File: config.mk
export PLATFORM = ihp-sg13g2
export DESIGN_NAME = uart_rx_loader
export DESIGN_NICKNAME = d
export VERILOG_FILES = /design/src/rtl/uart_rx_loader.sv
export SDC_FILE = /design/constraint.sdc
export NUM_CORES = 1
export LEC_CHECK = 0
export ABC_AREA = 1
export BUFFER_PORTS_ARGS = -buffer_cell sg13g2_buf_4
export CAP_MARGIN = 20
export CORE_MARGIN = 20
export CORE_UTILIZATION = 40
export CTS_BUF_LIST = sg13g2_buf_4
export DETAILED_ROUTE_END_ITERATION = 12
export GPL_ROUTABILITY_DRIVEN = 0
export PLACE_DENSITY = 0.61
export SYNTH_ARGS = -nofsm -noshare
export SYNTH_HDL_FRONTEND = slang
export SYNTH_SLANG_ARGS = --single-unit
File: constraint.sdc
create_clock -name sysclk -period 1.7 [get_ports sysclk]
set_input_delay 0.085 -clock sysclk [delete_from_list [all_inputs] [get_ports sysclk]]
set_output_delay 0.085 -clock sysclk [all_outputs]
set_load 0.05 [all_outputs]
File: src/rtl/uart_rx_loader.sv
// Program-image loader: packs bytes from a UART receiver into big-endian
// 32-bit words and writes each one to memory, ending on a word limit or idle timeout.
module uart_rx_loader #(
  parameter int WORD_COUNT     = 256,
  parameter int ADDR_W         = 8,
  parameter int TIMEOUT_CYCLES = 1000000
) (
  input  logic              sysclk,
  input  logic              reset,
  input  logic              start,
  input  logic              rx_done,
  input  logic [7:0]        rx_data,
  output logic              rx_enable,
  output logic              mem_we,
  output logic [ADDR_W-1:0] mem_addr,
  output logic [31:0]       mem_wdata,
  output logic              busy,
  output logic              done,
  output logic [ADDR_W:0]   word_cnt,
  output logic              timeout_err
);

  localparam int              TO_W       = $clog2(TIMEOUT_CYCLES);
  localparam logic [TO_W-1:0] TO_FIRE    = TO_W'(TIMEOUT_CYCLES - 2);
  localparam logic [ADDR_W:0] WORD_LIMIT = (ADDR_W+1)'(WORD_COUNT);

  typedef enum logic [1:0] {S_IDLE, S_RECV, S_WRITE, S_DONE} state_e;

  state_e              state_q, state_d;
  logic                rx_done_q, rx_done_d;
  logic [31:0]         word_q, word_d;
  logic [1:0]          byte_idx_q, byte_idx_d;
  logic [TO_W-1:0]     to_cnt_q, to_cnt_d;
  logic                got_byte_q, got_byte_d;
  logic                rx_enable_q, rx_enable_d;
  logic                mem_we_q, mem_we_d;
  logic [ADDR_W-1:0]   mem_addr_q, mem_addr_d;
  logic [31:0]         mem_wdata_q, mem_wdata_d;
  logic                busy_q, busy_d;
  logic                done_q, done_d;
  logic [ADDR_W:0]     word_cnt_q, word_cnt_d;
  logic                timeout_err_q, timeout_err_d;

  logic                strb;
  logic [31:0]         shifted;
  logic [31:0]         padded;

  assign strb    = rx_done & ~rx_done_q;
  assign shifted = {word_q[23:0], rx_data};

  // A partial word is left-justified: the oldest byte lands in [31:24].
  always_comb begin
    padded = '0;
    case (byte_idx_q)
      2'd1:    padded = {word_q[7:0], 24'h0};
      2'd2:    padded = {word_q[15:0], 16'h0};
      default: padded = {word_q[23:0], 8'h0};
    endcase
  end

  always_comb begin
    // NOTE: every next-state signal gets a default here so no path leaves one unassigned and infers a latch.
    state_d       = state_q;
    rx_done_d     = rx_done;
    word_d        = word_q;
    byte_idx_d    = byte_idx_q;
    to_cnt_d      = to_cnt_q;
    got_byte_d    = got_byte_q;
    mem_addr_d    = mem_addr_q;
    mem_wdata_d   = '0;
    word_cnt_d    = word_cnt_q;
    timeout_err_d = timeout_err_q;

    case (state_q)
      S_IDLE, S_DONE: begin
        if (start) begin
          state_d       = S_RECV;
          mem_addr_d    = '0;
          word_cnt_d    = '0;
          byte_idx_d    = '0;
          timeout_err_d = 1'b0;
          to_cnt_d      = '0;
          got_byte_d    = 1'b0;
          word_d        = '0;
        end
      end

      S_RECV: begin
        if (strb) begin
          word_d     = shifted;
          to_cnt_d   = '0;
          got_byte_d = 1'b1;
          if (byte_idx_q == 2'd3) begin
            state_d     = S_WRITE;
            byte_idx_d  = '0;
            mem_wdata_d = shifted;
          end else begin
            byte_idx_d = byte_idx_q + 2'd1;
          end
        end else if (got_byte_q) begin
          if (to_cnt_q >= TO_FIRE) begin
            if (byte_idx_q == 2'd0) begin
              state_d = S_DONE;
            end else begin
              state_d       = S_WRITE;
              timeout_err_d = 1'b1;
              mem_wdata_d   = padded;
              byte_idx_d    = '0;
            end
          end else begin
            to_cnt_d = to_cnt_q + 1'b1;
          end
        end
      end

      S_WRITE: begin
        mem_addr_d = mem_addr_q + 1'b1;
        word_cnt_d = word_cnt_q + 1'b1;
        state_d    = (word_cnt_d == WORD_LIMIT || timeout_err_q) ? S_DONE : S_RECV;
        // Idle time keeps accruing across the write so the timeout is measured from the last byte.
        if (strb) begin
          word_d     = shifted;
          byte_idx_d = 2'd1;
          to_cnt_d   = '0;
          got_byte_d = 1'b1;
        end else begin
          to_cnt_d = to_cnt_q + 1'b1;
        end
      end

      default: state_d = S_IDLE;
    endcase

    rx_enable_d = (state_d == S_RECV) || (state_d == S_WRITE);
    busy_d      = (state_d == S_RECV) || (state_d == S_WRITE);
    mem_we_d    = (state_d == S_WRITE);
    done_d      = (state_d == S_DONE);
  end

  // NOTE: sequential state uses non-blocking assignments so every flop samples pre-edge values.
  always_ff @(posedge sysclk) begin
    if (!reset) begin
      state_q       <= S_IDLE;
      rx_done_q     <= 1'b0;
      word_q        <= '0;
      byte_idx_q    <= '0;
      to_cnt_q      <= '0;
      got_byte_q    <= 1'b0;
      rx_enable_q   <= 1'b0;
      mem_we_q      <= 1'b0;
      mem_addr_q    <= '0;
      mem_wdata_q   <= '0;
      busy_q        <= 1'b0;
      done_q        <= 1'b0;
      word_cnt_q    <= '0;
      timeout_err_q <= 1'b0;
    end else begin
      state_q       <= state_d;
      rx_done_q     <= rx_done_d;
      word_q        <= word_d;
      byte_idx_q    <= byte_idx_d;
      to_cnt_q      <= to_cnt_d;
      got_byte_q    <= got_byte_d;
      rx_enable_q   <= rx_enable_d;
      mem_we_q      <= mem_we_d;
      mem_addr_q    <= mem_addr_d;
      mem_wdata_q   <= mem_wdata_d;
      busy_q        <= busy_d;
      done_q        <= done_d;
      word_cnt_q    <= word_cnt_d;
      timeout_err_q <= timeout_err_d;
    end
  end

  assign rx_enable   = rx_enable_q;
  assign mem_we      = mem_we_q;
  assign mem_addr    = mem_addr_q;
  assign mem_wdata   = mem_wdata_q;
  assign busy        = busy_q;
  assign done        = done_q;
  assign word_cnt    = word_cnt_q;
  assign timeout_err = timeout_err_q;

endmodule

==> results.md, run 1 <==
- Metal3 WL: 6.58 mm
- Sw Ratio: 15.9%
- Status: complete, but fails checks
- Total Routing Usage GR: 6.49%
- RSZ-0062 raised after global routing: no
- Leakage: 682 nW
- DRC: 0
- Synthesis Warnings: 1
- Largest net degree at the start of global routing: 17
- Vias in the first global route: 4,033
- Logic gate share of total power: 5.3%
- Critical path type: reg2reg
- Syn-to-layout area delta: 25.8%
- Distinct cells, synth: 27
- Sw Pwr: 709 uW
- Clock power share: 20.6%
- Setup TNS: 0 ns
- WP data arrival: 1.70 ns
- Fin nets: 748
- Metal4 WL post-DR: 433 um
- Core area: 21,000 um^2
- Post-detail-place hpwl: 12.5 mm
- Post-Syn Area per Cell: 16.3 um^2
- Die height: 187 um
- R2R Path Start: to_cnt_q[1]
- Longest Clk Path Bufs: 2
- Gate Count Post-Synth: 528
- CTS tree: done
- Seq pwr share: 74.1%
- FILL cells: 1,219
- Initial Utilization: 41.0%
- First-pass GRT wire length: 25.7 mm
- Crit path launch type: flip-flop
- Hold Path Depth: 3
- Ant diodes: 0
- DIE AREA: 34,900 um^2
- Final hold viol count: 0
- Hold EP: byte_idx_q[1]
- VDD IR max: 10.4 mV
- Seq cells post-synth: 103
- Reg2Reg Depth: 13
- Final setup fails: 0
- Via-to-Cell Ratio: 5.36
- Least-Margin Pin Slew: 0.328 ns
- Failing checks: fanout limit
- Cell Int Power: 3.74 mW
- Place WS: 0.159 ns
- Clock Pin Slew Worst Setup and Hold Paths: 0.05 ns
- Element type at the critical path end: flip-flop
- CTS Buf Count: 17
- Initial antenna violation count: 0
- Highest-count cells in the layout ignoring fill and taps: dfrbpq_1 (103), tiehi (103), buf_4 (83)
- Min-Delay Path Class: in2reg
- # port buffers: 65
- Multi-input logic area: 3090 um^2
- Antenna Violating Nets Remaining: 0
- FMAX: 657 MHz
- DR iter-0 viols: 269
- Slack of the worst reg-to-reg path: 0.18 ns
- WL/cell: 21.6 um
- Fin crit share: 89.5%
- Final Skew: 0.00795 ns
- Post-route minimum period: 1.52 ns
- Share of layout cells above drive strength 1: 14.9%
- FF-to-FF End: to_cnt_q[18]
- Post-CTS sizing: 0
- Worst Path Max Fanout: 4
- Boundary pin count: 66
- Clk sink count: 103
- Max Used Layer: Metal5
- Die X: 187 um
- Mapped Area: 8630 um^2
- Register area share after synthesis: 58.5%
- Slew Limit Fails: 0
- Vias: 3,985
- Clk root buf: buf_4
- Wl on Metal2: 9.02 mm
- Final wirelength: 16.0 mm
- PD cells: 410 nW/um^2
- Overflow after GRT: 0
- Slew HR: 86.9%
- TAP cells: 0
- Max-fanout violation count: 1
- Worst EP required: 1.88 ns
- Setup ws final: 0.178 ns
- MaxCap Viol Count: 0
- Skew-Pair Late Insertion Delay: 0.30 ns
- Register area: 5050 um^2
- TritonRoute pass-1 iters: 4
- Site row count: 38
- Min-Delay Startpoint: reset
- H-tree depth: 4
-- per-stage QoR --
stage | instance area, um^2 | utilization, % | instances | hold slack [ns] | power (mW)
floorplan | 9370 | - | 630 | 0.164 | 3.49
global placement | 10400 | 49.5 | 707 | 0.236 | 3.56
detailed placement | 10400 | 49.5 | 707 | 0.244 | 3.57
CTS | 10900 | 51.6 | 742 | 0.0611 | 4.48
global route | 10900 | 51.6 | 743 | 0.0675 | 4.60
finish | 10900 | 51.6 | 743 | 0.0659 | 4.45
-- power by group through the flow --
| stage | Clock (mW) | Sequential, mW | Combinational (mW) |
|---|---|---|---|
| 6_report | 0.918 | 3.30 | 0.236 |
| 3_5_place_dp | 0 | 3.35 | 0.219 |
| 2_1_floorplan | 0 | 3.35 | 0.139 |
| 5_1_grt | 1.05 | 3.29 | 0.263 |
| 4_1_cts | 0.952 | 3.30 | 0.233 |
| 3_3_place_gp | 0 | 3.35 | 0.217 |
-- cell type report --
class	instances	share of cell area (%)
timing repair buffer	106	12.3
sequential	103	46.5
tie	103	6.89
inverter	62	3.16
clock inverter	9	0.451
clock buffer	17	2.27
multi-input combinational	343	28.5
-- Yosys cell counts --
cell      number  area, um^2
a21o_1         2        25.4
a21oi_1       37         336
a221oi_1       1        14.5
a22oi_1       45         488
and2_1         1        9.07
and3_1         1        12.7
buf_1         17         123
buf_2          2        18.1
dfrbpq_1     103        5050
inv_1         59         321
inv_2          3        21.8
nand2_1       53         385
nand2_2        7        76.2
nand2b_1       7        63.5
nand3_1       10        90.7
nand3b_1       2        25.4
nand4_1        4        43.5
nor2_1        77         559
nor2_2         7        76.2
nor2b_1       19         172
nor2b_2        4        50.8
nor3_1        31         281
nor3_2         5        81.6
nor4_2         1        21.8
o21ai_1       26         236
tiehi          1        7.26
xnor2_1        3        43.5
-- metal layers --
layer	GRT usage (%)	vias up
Metal1	-	2162
Metal2	17.0	1749
Metal3	9.68	72
Metal4	0.0780	2
Metal5	0	-
-- how the worst max path moves through the flow --
stage | start | to | slack [ns] | depth (start not counted)
finish | to_cnt_q[1] | to_cnt_q[18] | 0.18 | 13
global route | to_cnt_q[1] | to_cnt_q[19] | 0.02 | 12
CTS | to_cnt_q[1] | to_cnt_q[17] | 0.11 | 12
detailed placement | to_cnt_q[1] | to_cnt_q[17] | 0.16 | 11
global placement | to_cnt_q[1] | to_cnt_q[17] | 0.19 | 12
floorplan | word_cnt[0] | busy | 0.26 | 14
-- logic make-up (layout without fill, tap and decap cells) --
| kind of cell | after synthesis | after routing | share of synthesized area, % |
|---|---|---|---|
| and+or+nand+nor | 229 | 229 | 22.6 |
| other | 1 | 103 | 0.0841 |
| xor gates and xnor gates | 3 | 3 | 0.505 |
| DFF | 103 | 103 | 58.5 |
| AOI/OAI and AO/OA | 111 | 111 | 12.7 |
| buffers and inverters | 81 | 194 | 5.61 |
-- repair_timing --
action,in CTS,in global routing
hold endpoints to repair,17,0
hold buffers,9,0
setup buffers,0,1
setup endpoints to repair,0,2
-- state kept, by name, indices dropped and copies added, names as in the netlist --
signal,flops
mem_wdata,32
word_q,24
to_cnt_q,20
word_cnt,9
mem_addr,8
byte_idx_q,2
state_q,2
busy,1
done,1
got_byte_q,1
mem_we,1
rx_done_q,1
timeout_err,1
-- worst max-delay path, cell delays in order (launching register included) --
cell and delay, ns:
dfrbpq_1 0.23, nand2_2 0.08, nor2b_2 0.10, inv_2 0.05, nor2_2 0.09, nand3b_1 0.16, buf_1 0.13, nor3_2 0.12
nand2_2 0.09, nor2b_1 0.09, a21oi_1 0.07, nor2_1 0.06, nand3_1 0.07, a21oi_1 0.07
No activity file was read; power rests on OpenSTA's default activity.
==> inputs of run 2 (changes only) <==
PLACE_DENSITY = 0.63   (was 0.61)
clock period = 1.3 ns   (was 1.7 ns; I/O delays follow)
==> run 2 against run 1 <==
Effect of this change:
- the run ends with fanout limit, setup timing unresolved
- sequential power grew 31%
- global-route usage increased by 0.22 points
- via count rose by 6.5%
- setup slack worse by 0.22 ns
==> results.md, run 2 (synthesized netlist as in run 1, its figures left out) <==
- Status: complete, but fails checks
- Failing checks: fanout limit, setup timing
- Skew-Pair Late Insertion Delay: 0.30 ns
- # placed instances: 763
- Boundary pin count: 66
- Highest-count cells in the layout ignoring fill and taps: tiehi (103), dfrbpq_1 (93), buf_1 (93)
- Max reg flops: 32
- Total Routing Usage GR: 6.71%
- Slew Limit Fails: 0
- Fin nets: 833
- DRC: 0
- Antenna Violating Nets Remaining: 0
- Final Skew: 0.00886 ns
- Final setup fails: 6
- FILL cells: 1,146
- Share of layout cells above drive strength 1: 27.1%
- Fin crit share: 103%
- Vias: 4,245
- WL/cell: 20.8 um
- Slew HR: 87.5%
- Design Area, Final: 12,200 um^2
- Site row count: 38
- Crit path launch type: flip-flop
- Vias in the first global route: 4,316
- First-pass GRT wire length: 27.0 mm
- Post-detail-place hpwl: 13.0 mm
- Buf/Inv on CP: 3
- H-tree depth: 4
- Largest net degree at the start of global routing: 17
- PD cells: 491 nW/um^2
- Max stage delay on crit path: 0.21 ns
- FMAX: 744 MHz
- CTS tree: done
- Clk sink count: 103
- Die X: 187 um
- DR iter-0 viols: 211
- WP depth: 13
- Setup ws final: -0.0446 ns
- Longest Clk Path Bufs: 2
- Max-fanout violation count: 1
- Critical path type: reg2reg
- Core area: 21,000 um^2
- CTS Buf Count: 17
- MaxCap Viol Count: 0
- Slowest cell on the critical path: dfrbpq_2
- Crit-path leading delay family: simple AND/OR/NAND/NOR gates
- Post-route minimum period: 1.34 ns
- DIE AREA: 34,900 um^2
- Worst EP required: 1.48 ns
- Place WS: -0.0862 ns
- Via-to-Cell Ratio: 5.09
- Post-layout util: 57.9%
- Overflow after GRT: 0
- VDD IR max: 8.67 mV
- Worst Path Max Fanout: 5
- Commonest non-fill, non-tap cell in the layout: tiehi
- WP data arrival: 1.53 ns
- Ant diodes: 0
- Die height: 187 um
- RSZ-0062 raised after global routing: yes
- Critical Path, Cell by Cell: nand2_2, nor2b_2, inv_2, nor2_2, nand3b_1, buf_4, nor2_2, nand2_2, nor4_2, nand2_2, buf_1, nor3_2, nor3_2
- Final wirelength: 17.4 mm
- Critical path's most frequent cell: nand2_2
- Min-Delay Path Class: in2reg
- Initial Utilization: 41.0%
- Least-Margin Pin Slew: 0.314 ns
- Dpl cell area: 10,900 um^2
- Hold Path Depth: 5
- Clock Pin Slew Worst Setup and Hold Paths: 0.05 ns
- TAP cells: 0
- Leakage: 619 nW
- Element type at the critical path end: flip-flop
- Reg2Reg Depth: 13
- # port buffers: 65
- Finished Layout Cells: 834
- Initial antenna violation count: 0
- Slack of the worst reg-to-reg path: -0.04 ns
- Final hold viol count: 0
- TritonRoute pass-1 iters: 4
- Clk root buf: buf_4
- Syn-to-layout area delta: 41.2%
-- run 2: metal layers --
metal / part of all wire [%] / routed length [um] / vias to the layer above / global-route usage (%)
Metal1: - / - / 2347 / -
Metal4: 2.6 / 445 / 0 / 0.0650
Metal5: 0 / 0 / - / 0
Metal3: 41 / 7090 / 80 / 10.0
Metal2: 57 / 9840 / 1818 / 17.6
-- run 2: where the power goes --
part	total, mW	internal [mW]	switching [mW]
clock	1.22	0.514	0.702
sequential	4.32	4.30	0.0184
combinational	0.452	0.205	0.247
total	5.98	5.02	0.967
-- run 2: worst paths after layout --
kind | end | from
hold reg to reg | word_cnt[1] | word_cnt[1]
hold / removal | state_q[0] | start
setup reg to reg | to_cnt_q[17] | to_cnt_q[1]
setup / recovery | to_cnt_q[17] | to_cnt_q[1]
-- run 2: repair_timing --
item | 4_1_cts | 5_1_grt
resized for setup | 17 | 100
hold buffers | 10 | 0
pin swaps | 6 | 23
setup buffers | 18 | 14
hold endpoints to repair | 18 | 0
setup endpoints to repair | 28 | 75
-- run 2: final cells by class --
class	instances	area [um^2]	share of cell area, %
repair buffers	191	2230	18.3
clock inverters	15	81.6	0.670
tie cells	103	748	6.14
clock buffers	17	247	2.03
multi-input cells	343	3450	28.3
inverters	62	368	3.02
flip-flops and latches	103	5060	41.6
-- run 2: tightest hold or removal path, delay by kind of cell --
kind / cells / cell delay [ns]
buf+inv: 2 / 0.11
simple gates: 2 / 0.10
compound gates: 1 / 0.09
-- run 2: through the flow --
stage	power (mW)	setup TNS [ns]	hold WS (ns)
after floorplan	4.56	-0.0137	0.144
after global placement	4.69	-0.136	0.213
after detailed placement	4.69	-0.932	0.215
after CTS	5.94	-0.252	0.106
after global routing	6.18	-3.28	0.117
final	5.98	-0.125	0.136
==> inputs of run 3 (changes only) <==
CTS_BUF_LIST = sg13g2_buf_8   (was sg13g2_buf_4)
==> run 3 against run 2 <==
Effect of this change:
- the run still ends with fanout limit, setup timing unresolved
- clock power up 46%
- final cell count is 0.60% higher
- cell area up 0.48%
- register-to-register slack barely moved
- combinational power decreased by 11%
- clock skew up 0.0039 ns
- largest power group unchanged
==> results.md, run 3 (synthesized netlist as in run 1, its figures left out) <==
- Failing checks: fanout limit, setup timing
- WP depth: 13
- Final setup fails: 10
- Slowest cell on the critical path: dfrbpq_2
- Reg2Reg Depth: 13
- Die X: 187 um
- Die height: 187 um
- Post-layout util: 58.2%
- TritonRoute pass-1 iters: 4
- Max reg flops: 32
- Leakage: 614 nW
- Syn-to-layout area delta: 41.8%
- Buf/Inv on CP: 3
- Final Skew: 0.0128 ns
- Vias in the first global route: 4,327
- Multi-input logic area: 3440 um^2
- Vias: 4,313
- Least-Margin Pin Slew: 0.336 ns
- Hold Path Depth: 3
- Core area: 21,000 um^2
- Total Routing Usage GR: 6.70%
- DR iter-0 viols: 203
- Initial antenna violation count: 0
- H-tree depth: 4
- Final wirelength: 17.4 mm
- Site row count: 38
- Slack of the worst reg-to-reg path: -0.04 ns
- Crit-path leading delay family: simple AND/OR/NAND/NOR gates
- Element type at the critical path end: flip-flop
- Critical path's most frequent cell: nand2_2
- Boundary pin count: 66
- Max-fanout violation count: 1
- WL/cell: 20.7 um
- Via-to-Cell Ratio: 5.14
- Worst EP required: 1.41 ns
- Worst Path Max Fanout: 5
- FMAX: 745 MHz
- Highest-count cells in the layout ignoring fill and taps: tiehi (103), buf_1 (102), dfrbpq_1 (91)
- VDD IR max: 16.5 mV
- Status: complete, but fails checks
- Post-detail-place hpwl: 13.0 mm
- Clk sink count: 103
- Tot Pwr: 6.52 mW
- Max stage delay on crit path: 0.20 ns
- Share of layout cells above drive strength 1: 26.8%
- Post-route minimum period: 1.34 ns
- Slew Limit Fails: 0
- Critical path type: reg2reg
- Place WS: -0.0862 ns
- Fin crit share: 103%
- DIE AREA: 34,900 um^2
- WP data arrival: 1.45 ns
- Initial Utilization: 41.0%
- MaxCap Viol Count: 0
- Final hold viol count: 0
- CTS tree: done
- # port buffers: 65
- Critical Path, Cell by Cell: nand2_2, nor2b_2, inv_2, nor2_2, nand3b_1, buf_4, nor2_2, nand2_2, nor4_2, nand2_2, buf_1, nor2b_1, nor3_2
- Register area: 5070 um^2
- Min-Delay Path Class: in2reg
- Setup ws final: -0.0420 ns
- Antenna Violating Nets Remaining: 0
- RSZ-0062 raised after global routing: yes
- TAP cells: 0
- Clk root buf: buf_8
- Largest net degree at the start of global routing: 17
- Dpl cell area: 10,900 um^2
- Clock Pin Slew Worst Setup and Hold Paths: 0.03 ns
- Fin nets: 838
- Commonest non-fill, non-tap cell in the layout: tiehi
- Design Area, Final: 12,200 um^2
- DRC: 0
- Overflow after GRT: 0
- Slew HR: 86.6%
- Skew-Pair Late Insertion Delay: 0.24 ns
- PD cells: 532 nW/um^2
- CTS Buf Count: 17
- FILL cells: 1,156
- Longest Clk Path Bufs: 2
- Setup TNS: -0.197 ns
- Ant diodes: 0
- First-pass GRT wire length: 26.8 mm
- Crit path launch type: flip-flop
==> run 3: cell types whose count changed in the layout (fill, tap and decap cells not counted), sizes merged <==
cell | previous run | this run
buf | 198 | 204
dlygate4sd3 | 10 | 9
==> run 3: path summary, 6_finish.rpt <==
kind              endpoint         from
max           to_cnt_q[19]  to_cnt_q[1]
min          byte_idx_q[0]        reset
max reg2reg   to_cnt_q[19]  to_cnt_q[1]
min reg2reg    word_cnt[1]  word_cnt[1]
==> run 3: metrics by stage <==
step           hold WS, ns  std cells
2_1_floorplan        0.144        630
3_3_place_gp         0.213        763
3_5_place_dp         0.215        763
4_1_cts             0.0620        826
5_1_grt             0.0952        839
6_report            0.0809        839
==> run 3: worst min-delay path: stages <==
cell and delay (ns):
buf_4 0.06, inv_1 0.08, nor3_1 0.06
==> run 3: per-layer routing <==
| metal | routed length [um] | track usage, % | vias up |
|---|---|---|---|
| Metal1 | - | - | 2363 |
| Metal2 | 9470 | 17.4 | 1838 |
| Metal3 | 7170 | 10.2 | 112 |
| Metal4 | 715 | 0.0650 | 0 |
| Metal5 | 0 | 0 | - |
==> run 3: final cells by class <==
type	count	share of cell area, %
Clock buffer	17	3.28
Clock inverter	15	0.667
Inverter	62	2.95
Multi-Input combinational cell	343	28.1
Sequential cell	103	41.4
Tie cell	103	6.11
Timing Repair Buffer	196	17.5
==> run 3: where the power goes <==
part / internal [mW] / switching [mW]
Sequential: 4.32 / 0.0184
Clock: 0.988 / 0.786
Combinational: 0.164 / 0.239
==> run 3: timing repair <==
action,in CTS,in global routing
gates resized for setup,18,91
endpoints found under the hold margin,9,0
setup buffers,23,16
endpoints found under the setup margin,27,76
pin swaps,10,21
hold buffers,9,0
